[src/rtl/clock_gating_controller.sv]
// ----------------------------------------------------------------------------
// clock_gating_controller
//
// Drives the enable input of a clock_gater cell. Runs on the free-running
// clock and watches an activity flag from the gated domain. After IDLE_CYCLES
// consecutive idle samples the gate is closed. An explicit wake (wake_request
// or disable_gating) reopens it, and ready follows WAKE_CYCLES edges later
// once the gated clock has settled.
//
// Parameters:
//   IDLE_CYCLES    consecutive idle samples before gating (>= 1)
//   WAKE_CYCLES    edges from reopening the gate to asserting ready (>= 1)
//
// Ports:
//   clock           free-running clock (same as the gater's clock_in)
//   reset           asynchronous, active-high reset
//   busy            1 = gated domain has work in progress
//   wake_request    level request to have the gated clock running
//   disable_gating  1 = never gate; while gated, behaves as a wake request
//   enable          registered gate enable, 1 = clock passes
//   ready           registered, 1 = gated clock running and settled
//   gated           registered status, 1 = gate closed
// ----------------------------------------------------------------------------
module clock_gating_controller #(
    parameter int IDLE_CYCLES = 8,
    parameter int WAKE_CYCLES = 2
) (
    input  logic clock,
    input  logic reset,
    input  logic busy,
    input  logic wake_request,
    input  logic disable_gating,
    output logic enable,
    output logic ready,
    output logic gated
);

    localparam int MAX_CYCLES    = (IDLE_CYCLES > WAKE_CYCLES) ? IDLE_CYCLES : WAKE_CYCLES;
    localparam int COUNTER_WIDTH = $clog2(MAX_CYCLES + 1);

    localparam logic [COUNTER_WIDTH-1:0] IDLE_LAST = COUNTER_WIDTH'(IDLE_CYCLES - 1);
    localparam logic [COUNTER_WIDTH-1:0] WAKE_LAST = COUNTER_WIDTH'(WAKE_CYCLES - 1);
    localparam logic [COUNTER_WIDTH-1:0] COUNT_ONE = COUNTER_WIDTH'(1);
    localparam logic [COUNTER_WIDTH-1:0] COUNT_MAX = '1;

    typedef enum logic [1:0] {
        RUNNING    = 2'd0,
        IDLE_COUNT = 2'd1,
        GATED      = 2'd2,
        WAKING     = 2'd3
    } state_t;

    state_t                   state;
    state_t                   state_next;
    logic [COUNTER_WIDTH-1:0] count;
    logic [COUNTER_WIDTH-1:0] count_next;
    logic                     idle;

    assign idle = !busy && !wake_request && !disable_gating;

    // ------------------------------------------------------------------------
    // Next-state and shared counter logic
    // ------------------------------------------------------------------------
    always_comb begin
        // NOTE: every signal assigned here gets a default first, so no path
        // leaves it unassigned and no latch is inferred.
        state_next = state;
        count_next = count;

        case (state)
            RUNNING: begin
                if (idle) begin
                    // With a single-cycle threshold the first idle sample is
                    // already the terminal one, so IDLE_COUNT is skipped.
                    state_next = (IDLE_CYCLES == 1) ? GATED : IDLE_COUNT;
                    count_next = COUNT_ONE;
                end else begin
                    count_next = '0;
                end
            end

            IDLE_COUNT: begin
                if (!idle) begin
                    // Any activity, including on the terminal sample, wins.
                    state_next = RUNNING;
                    count_next = '0;
                end else if (count == IDLE_LAST) begin
                    state_next = GATED;
                end else if (count != COUNT_MAX) begin
                    count_next = count + COUNT_ONE;
                end
            end

            GATED: begin
                // busy is not looked at: the gated domain is frozen and its
                // activity flag cannot change meaningfully.
                if (wake_request || disable_gating) begin
                    state_next = WAKING;
                    count_next = '0;
                end
            end

            WAKING: begin
                // Wake requests are already being served; only the settle
                // count matters here.
                if (count == WAKE_LAST) begin
                    state_next = RUNNING;
                    count_next = '0;
                end else if (count != COUNT_MAX) begin
                    count_next = count + COUNT_ONE;
                end
            end

            default: begin
                state_next = RUNNING;
                count_next = '0;
            end
        endcase
    end

    // ------------------------------------------------------------------------
    // State, counter and registered outputs. Outputs are decoded from the
    // next state so they change on the same edge as the state itself and
    // never depend combinationally on an input.
    // ------------------------------------------------------------------------
    always_ff @(posedge clock or posedge reset) begin
        // NOTE: sequential state uses non-blocking assignments so every
        // register samples the pre-edge values, independent of statement order.
        if (reset) begin
            state  <= RUNNING;
            count  <= '0;
            enable <= 1'b1;
            ready  <= 1'b1;
            gated  <= 1'b0;
        end else begin
            state  <= state_next;
            count  <= count_next;
            enable <= (state_next != GATED);
            ready  <= (state_next == RUNNING) || (state_next == IDLE_COUNT);
            gated  <= (state_next == GATED);
        end
    end

endmodule

[config.mk]
export PLATFORM = asap7
export DESIGN_NAME = clock_gating_controller
export DESIGN_NICKNAME = d
export VERILOG_FILES = /design/src/rtl/clock_gating_controller.sv
export SDC_FILE = /design/constraint.sdc
export NUM_CORES = 1
export LEC_CHECK = 0
export BUFFER_PORTS_ARGS = -buffer_cell BUFx2_ASAP7_75t_R
export CAP_MARGIN = 25
export CORE_ASPECT_RATIO = 1.4
export CORE_UTILIZATION = 25
export CORNER = BC
export CTS_BUF_LIST = BUFx8_ASAP7_75t_R
export DETAILED_ROUTE_END_ITERATION = 12
export GPL_ROUTABILITY_DRIVEN = 0
export SLEW_MARGIN = 20
export SYNTH_ARGS = -nofsm -noshare
export SYNTH_HDL_FRONTEND = slang
export SYNTH_SLANG_ARGS = --single-unit
[constraint.sdc]
# times in ps, capacitances in fF
create_clock -name clock -period 250 [get_ports clock]
set_input_delay 50 -clock clock [delete_from_list [all_inputs] [get_ports clock]]
set_output_delay 50 -clock clock [all_outputs]
set_load 1 [all_outputs]
==> qor.txt, run 1 <==
Worst Skew - 0.9005 ps
Critical path, cell by cell - BUFx3 -> INVx1 -> AND4x1 -> AOI22x1 -> AOI22x1
I/O Buffers - 7
Post-Place Cells - 124
Total GRT Usage - 0.02865
IO Count - 8
Fin Setup TNS - 0 ps
Final hold slack - 29.72 ps
Die Area - 61.73 um2
CTS Buf Count - 3
Post-synth top area cell - DFFASRHQNx1
Internal power - 0.0001767 W
Final core utilization - 0.3387
Iter 0 DRT Violations - 28
Pwr/cell area - 24700 mW/mm2
Sequential group share of total power - 0.331
ANT nets after route - 0
Sw Share - 0.3561
Hpwl dp - 106.5 um
Share of cells above drive strength 1 - 0.2564
Async S/R FF share, synth - 1.000
Worst setup SP type - flip-flop
Largest stage delay on the critical path - 41 ps
Gate power share - 0.392
Via count - 576
First-pass GRT wire length - 225 um
Via density - 4.500
Max Slew Vio Count - 0
Clock sink count - 9
Root buf cell - BUFx8
Setup CP Type - flip-flop to flip-flop
Number of fill cells in the layout - 177
Worst-path fanout max - 12
Fmax - 5819 MHz
Largest net degree at the start of global routing - 13
Unrepaired setup endpoints after global routing - false
Worst path slowest cell - AND4x1
Syn Inst Count - 61
CP arrival - 189 ps
Worst path required time - 267 ps
Core area - 32.81 um2
CTS resizes - 0
CTS max path bufs - 2
Vias in the first global route - 534
Clock Latency Late Sink - 32 ps
# rows - 25
Register area share after synthesis - 0.4007
P_leak - 4.610 nW
Peak supply drop - 0.006657 V
Max-Slew Margin vs Limit - 0.7974
Hold crit path type - primary input to async pin
Main area contributors after synthesis - DFFASRHQNx1, AO21x1, AOI22x1
Die X - 6.932 um
Synth top cells by count - INVx1, DFFASRHQNx1, AO21x1, AOI22x1, NAND2x1
Crit end category - flip-flop
Final std cells w/o fill - 128
Tmin final - 171.8 ps
WL per Instance - 1.063 um
Post-synth top flop - DFFASRHQNx1
R2R setup slack - 78 ps
Average size of a mapped cell - 0.1396 um2
DR pass1 iterations - 2
DR DRC count - 0
Net Sw Power - 0.00009773 W
Worst-path clk slew - 8 ps
Synth cell types - 25
Period utilization - 0.6874
Clk pwr share - 0.276
N_diodes - 0
Synthesis-to-finish area growth - 30.48%
Die height - 8.905 um
Grt total ovfl - 0
Most Frequent Cell on Critical Path - AOI22x1
Seq cells post-synth - 9
Post-CTS Hold Fix Bufs - 0
CTS tree - done
Status - complete, no violations
Setup Viol. Count Final - 0
Max-cap violations - 0
Layout Nets - 84
H-tree depth - 1
Final hold vios - 0
Routed WL - 136 um
Yosys Warn Count - 1
Most common cell in the synthesized netlist - INVx1
Initial Util - 0.2596
Synth top area share - 0.4007
Worst slew pin tran - 64.84 ps
Synth Cell Area - 8.515 um2
Setup Buffers After CTS - 0
## per-stage QoR
stage	area, um2	total power, W	setup slack [ps]
5_1_grt	11.11	0.0002834	73.31
3_3_place_gp	10.54	0.0001975	78.39
4_1_cts	11.11	0.0002757	78.98
6_report	11.11	0.0002744	78.15
3_5_place_dp	10.54	0.0001997	76.36
2_1_floorplan	8.865	0.0001912	96.27
## critical path: cells and delay by family (launching register included)
kind | cells | cell delay (ps)
AND/OR/NAND/NOR | 1 | 41
buffers and inverters | 2 | 37
AO/OA/AOI/OAI | 2 | 38
flip-flops | 1 | 38
## registers in the layout (all words and copies together) (netlist names)
register / flops
count: 4
ready: 1
enable: 1
gated: 1
state: 2
## cell type report
type                       count  area (um2)  share of cell area
clock buffer                   3      0.5249             0.04724
clock inverter                 1     0.04374            0.003937
inverter                      12      0.5249             0.04724
multi-input combinational     36       4.155              0.3740
sequential                     9       3.412              0.3071
tap                           50       1.458              0.1312
tie                            9      0.3937             0.03543
timing repair buffer           8      0.5978             0.05381
## layout by cell type, fill, tap and decap left out, drive strengths merged
master / instances
DFFASRHQN: 9
AND4: 1
OA31: 1
OR2: 1
OR4: 1
OAI22: 1
AO221: 2
TIEHI: 9
OAI21: 1
AO32: 1
NAND2: 4
OA211: 1
AOI22: 4
AO21: 8
NOR3: 2
INV: 13
OA21: 1
OA22: 1
BUF: 11
AO22: 1
AND2: 1
NOR2: 4
## layer usage
layer	wire length, um	up-vias	track usage
M2	51	317	0.05609
M4	7	1	0.009247
M5	3	0	0.01451
M7	0	-	0
M3	74	24	0.05903
M6	0	0	0
M1	-	234	-
## kinds of logic after synthesis
family	synth area share
simple gates	0.1729
flops	0.4007
buf+inv	0.1062
other cells	0.005137
compound gates	0.3151
## power groups by stage
| stage | combinational, W | sequential [W] | clock [W] |
|---|---|---|---|
| finish | 0.000108 | 0.0000909 | 0.0000759 |
| global route | 0.000112 | 0.0000924 | 0.0000786 |
| CTS | 0.000108 | 0.0000910 | 0.0000766 |
| detailed placement | 0.000108 | 0.0000918 | 0 |
| global placement | 0.000106 | 0.0000913 | 0 |
| floorplan | 0.000108 | 0.0000834 | 0 |
## final timing paths
kind | startpoint | end | cells after the start
max | state[0] | count[1] | 5
min | reset | count[0] | 2
max reg2reg | state[0] | count[1] | 5
min reg2reg | count[2] | count[2] | 1
max in group asynchronous | reset | enable | 2
min in group clock | count[2] | count[2] | 1
(Power assumes the default switching activity.)
==> run 2: changes to the inputs <==
clock period = 160 ps   (was 250 ps; I/O delays follow)
==> run 2 against run 1 <==
Net effect: via count up 3.3%; register-to-register slack lost 71 ps; first-iteration DRC count decreased by 57%; clock skew down 0.26 ps; cell area increased by 7.1%; count of clock-buffer cells in the layout unchanged; worst setup slack got worse by 71 ps; sequential share of layout area fell by 2.0 points; maximum frequency up 12%; global-route usage up 0.22 points; combinational power grew 100%; worst hold slack worse by 18 ps; largest cell class unchanged; largest power group unchanged.
==> qor.txt, run 2 (same netlist as run 1, synthesis figures left out) <==
Gate power share - 0.475
Worst-path clk slew - 8 ps
CTS max path bufs - 2
CP arrival - 171 ps
Most frequent cells in the layout - INVx1, BUFx3, DFFASRHQNx1, TIEHIx1, AO21x1
DR DRC count - 0
DR pass1 iterations - 3
Max-cap violations - 0
CTS Buf Count - 3
Hold crit path type - primary input to async pin
Sw Share - 0.3439
Tot Pwr - 0.0004651 W
Internal power - 0.0003051 W
ANT nets after route - 0
Clock sink count - 9
I/O Buffers - 7
Vias in the first global route - 556
Pwr/cell area - 39090 mW/mm2
Multi-input logic area - 4.155 um2
Period utilization - 0.9558
Root buf cell - BUFx8
Worst Skew - 0.6402 ps
Fmax - 6539 MHz
Initial Util - 0.2596
Synthesis-to-finish area growth - 39.72%
Layout Nets - 93
Reg2reg path depth - 4
Most flops, register - count
Largest stage delay on the critical path - 53 ps
IO Count - 8
Net Sw Power - 0.0001599 W
R2R setup slack - 7 ps
Regs by FF count - count x4, state x2
Most common cell after layout, fill and taps aside - INVx1
Critical path, cell by cell - NOR3x1 -> AND2x2 -> AOI22x1 -> OA22x2
Final hold vios - 0
Hpwl dp - 121.2 um
Number of fill cells in the layout - 173
Max Slew Vio Count - 0
CTS resizes - 0
Sequential group share of total power - 0.267
Core area - 32.81 um2
Capturing point of the worst reg2reg path - count[0]
Crit end category - flip-flop
Setup Viol. Count Final - 0
Tmin final - 152.9 ps
Worst setup SP type - flip-flop
Largest register FFs - 4
Routed WL - 145 um
Worst path required time - 178 ps
Total GRT Usage - 0.03088
Share of cells above drive strength 1 - 0.3333
Setup CP Type - flip-flop to flip-flop
H-tree depth - 1
Clock Latency Late Sink - 32 ps
Clk pwr share - 0.258
Max-Slew Margin vs Limit - 0.8134
P_leak - 5.462 nW
CP bufs+invs - 0
Iter 0 DRT Violations - 12
# rows - 25
Fin Setup TNS - 0 ps
Worst-path fanout max - 5
Unrepaired setup endpoints after global routing - false
Largest net degree at the start of global routing - 12
N_diodes - 0
Die X - 6.932 um
Storage cell area - 3.412 um2
WL per Instance - 1.058 um
Status - complete, no violations
CTS tree - done
Post-CTS Hold Fix Bufs - 0
Die Area - 61.73 um2
Peak supply drop - 0.008448 V
Worst slew pin tran - 59.72 ps
Via count - 595
Via density - 4.343
Die height - 8.905 um
Grt total ovfl - 0
Worst path slowest cell - DFFASRHQNx1
Reg2reg start - count[1]
CP delay by family, top - flip-flops
First-pass GRT wire length - 234 um
## run 2: changes by cell type in the layout (fill, tap and decap cells not counted), sizes merged
cell and change:
BUF +9
## run 2: layout make-up
class | instances | share of cell area
inverter | 12 | 0.04412
sequential | 9 | 0.2868
clock inverter | 1 | 0.003676
clock buffer | 3 | 0.04412
tie | 9 | 0.03309
tap | 50 | 0.1225
timing repair buffer | 17 | 0.1164
multi-input combinational | 36 | 0.3493
## run 2: worst max path at each step
stage	startpoint	to	slack [ps]	cells past startpoint
floorplan	count[0]	count[0]	6	4
global placement	state[1]	count[0]	3	5
detailed placement	state[1]	count[0]	2	5
CTS	state[1]	count[0]	0.9	5
global route	count[1]	count[0]	2	4
finish	count[1]	count[0]	7	4
## run 2: layer usage
metal	GRT usage	wire length, um	up-vias
M1	-	-	252
M2	0.05907	59	326
M3	0.06209	74	13
M4	0.008587	5	4
M5	0.02073	6	0
M6	0	0	0
M7	0	0	-
## run 2: power by group through the flow
stage / Combinational [W] / Sequential (W) / Clock, W
after global placement: 0.000210 / 0.000130 / 0
after detailed placement: 0.000210 / 0.000130 / 0
after floorplan: 0.000168 / 0.000130 / 0
after CTS: 0.000211 / 0.000129 / 0.000121
after global routing: 0.000232 / 0.000126 / 0.000123
final: 0.000221 / 0.000124 / 0.000120
## run 2: repair_timing
action | CTS | global route
setup buffers | 0 | 1
setup endpoints to repair | 0 | 1
hold endpoints to repair | 0 | 0
## run 2: worst reg2reg max path, stage delays in order, from the launching register on
cell and delay, ps:
DFFASRHQNx1 53, NOR3x1 21, AND2x2 24, AOI22x1 20, OA22x2 22
## run 2: metrics by stage
stage / util / hold WS (ps) / setup WS, ps / cells / area, um2
2_1_floorplan: - / 29.51 / 6.271 / 69 / 8.865
3_3_place_gp: 0.3427 / 45.08 / 2.736 / 132 / 11.24
3_5_place_dp: 0.3427 / 45.56 / 1.881 / 132 / 11.24
4_1_cts: 0.3600 / 13.00 / 0.9015 / 136 / 11.81
5_1_grt: 0.3627 / 13.90 / 2.316 / 137 / 11.90
6_report: 0.3627 / 12.08 / 7.072 / 137 / 11.90
==> run 3: changes to the inputs <==
MAX_ROUTING_LAYER = M5   (was unset)
==> run 3 against run 2 <==
Net effect: combinational power hardly changed; via count is 0.67% higher; first-iteration DRC count is 50% lower; sequential share of layout area stayed put; non-clock buffer count stayed put; global-route usage is 1.1 points higher; register-to-register slack hardly changed; flip-flop and latch count stayed put; maximum frequency is 0.19% lower; critical path depth stayed put.
==> qor.txt, run 3 (same netlist as run 1, synthesis figures left out) <==
Status - complete, no violations
Worst Skew - 0.6538 ps
Die height - 8.905 um
CTS max path bufs - 2
Most common cell after layout, fill and taps aside - INVx1
Hold crit path type - primary input to async pin
Initial Util - 0.2596
Fin Setup TNS - 0 ps
Most flops, register - count
Net Sw Power - 0.0001590 W
IO Count - 8
Final core utilization - 0.3627
Period utilization - 0.9576
Largest net degree at the start of global routing - 12
Worst-path fanout max - 5
Routed WL - 146 um
Setup Viol. Count Final - 0
Max-Slew Margin vs Limit - 0.8152
Largest register FFs - 4
Grt total ovfl - 0
DP Area - 11.24 um2
WL per Instance - 1.066 um
Unrepaired setup endpoints after global routing - false
Worst-path clk slew - 8 ps
Final Cell Area - 11.90 um2
Max Slew Vio Count - 0
Final hold vios - 0
CTS Buf Count - 3
Share of cells above drive strength 1 - 0.3333
CP arrival - 172 ps
H-tree depth - 1
Vias in the first global route - 585
Worst slew pin tran - 59.12 ps
R2R setup slack - 7 ps
ANT nets after route - 0
Via density - 4.372
Clock Latency Late Sink - 32 ps
CTS tree - done
Iter 0 DRT Violations - 6
Pwr/cell area - 39020 mW/mm2
Max-cap violations - 0
Reg2reg start - count[1]
Worst path slowest cell - DFFASRHQNx1
Die X - 6.932 um
Tmin final - 153.2 ps
I/O Buffers - 7
Total GRT Usage - 0.04226
DR pass1 iterations - 3
Via count - 599
Layout Nets - 93
Most frequent cells in the layout - INVx1, BUFx3, DFFASRHQNx1, TIEHIx1, AO21x1
Worst path required time - 178 ps
Die Area - 61.73 um2
N_diodes - 0
Fmax - 6527 MHz
DR DRC count - 0
Clock sink count - 9
Root buf cell - BUFx8
Gate power share - 0.477
Crit end category - flip-flop
Worst setup SP type - flip-flop
Reg2reg path depth - 4
Regs by FF count - count x4, state x2
First-pass GRT wire length - 248 um
Sequential group share of total power - 0.268
Setup CP Type - flip-flop to flip-flop
Internal power - 0.0003051 W
Hpwl dp - 121.4 um
Core area - 32.81 um2
Largest stage delay on the critical path - 53 ps
P_leak - 5.462 nW
# rows - 25
Peak supply drop - 0.008881 V
Clk pwr share - 0.255
Critical path, cell by cell - NOR3x1 -> AND2x2 -> AOI22x1 -> OA22x2
Capturing point of the worst reg2reg path - count[0]
Sw Share - 0.3426
Synthesis-to-finish area growth - 39.72%
## run 3: worst max path at each step
stage / cells past startpoint / start / end
finish: 4 / count[1] / count[0]
floorplan: 4 / count[0] / count[0]
global route: 4 / count[1] / count[0]
detailed placement: 5 / state[1] / count[0]
global placement: 5 / state[1] / count[0]
CTS: 5 / state[1] / count[0]
## run 3: power groups by stage
stage / registers [W] / clock network, W / logic, W
after floorplan: 0.000130 / 0 / 0.000168
after global placement: 0.000130 / 0 / 0.000210
after detailed placement: 0.000130 / 0 / 0.000211
after CTS: 0.000129 / 0.000120 / 0.000212
after global routing: 0.000126 / 0.000123 / 0.000232
final: 0.000124 / 0.000119 / 0.000221
## run 3: final cells by class
class | instances | area [um2]
clock inverter | 1 | 0.04374
fill | 181 | 20.91
timing repair buffer | 17 | 1.385
sequential | 9 | 3.412
tap | 50 | 1.458
clock buffer | 3 | 0.5249
multi-input combinational | 36 | 4.155
tie | 9 | 0.3937
inverter | 12 | 0.5249
## run 3: what timing repair did
action	in CTS	in global routing
gates resized for setup	0	0
setup buffers	0	1
endpoints found under the setup margin	0	1
hold buffers	0	0
## run 3: per-stage QoR
step,hold slack [ps],worst slack [ps],power [W],cells
detailed placement,45.46,1.691,0.0003412,132
floorplan,29.51,6.271,0.0002987,69
global route,13.91,0.8973,0.0004810,137
finish,12.16,6.782,0.0004642,137
global placement,45.08,2.732,0.0003395,132
CTS,12.92,1.220,0.0004612,136
## run 3: metal layers
layer / global-route usage / up-vias / routed length, um / share of wire
M3: 0.06514 / 17 / 75 / 0.51
M1: - / 252 / - / -
M5: 0.02281 / 0 / 6 / 0.041
M6: - / 0 / 0 / 0
M4: 0.01057 / 4 / 8 / 0.055
M2: 0.06086 / 326 / 55 / 0.38
M7: - / - / 0 / 0
## run 3: worst max-delay path, delay by kind of cell (launching register included)
family          cells  cell delay (ps)
compound gates      2               41
simple gates        2               44
flops               1               53
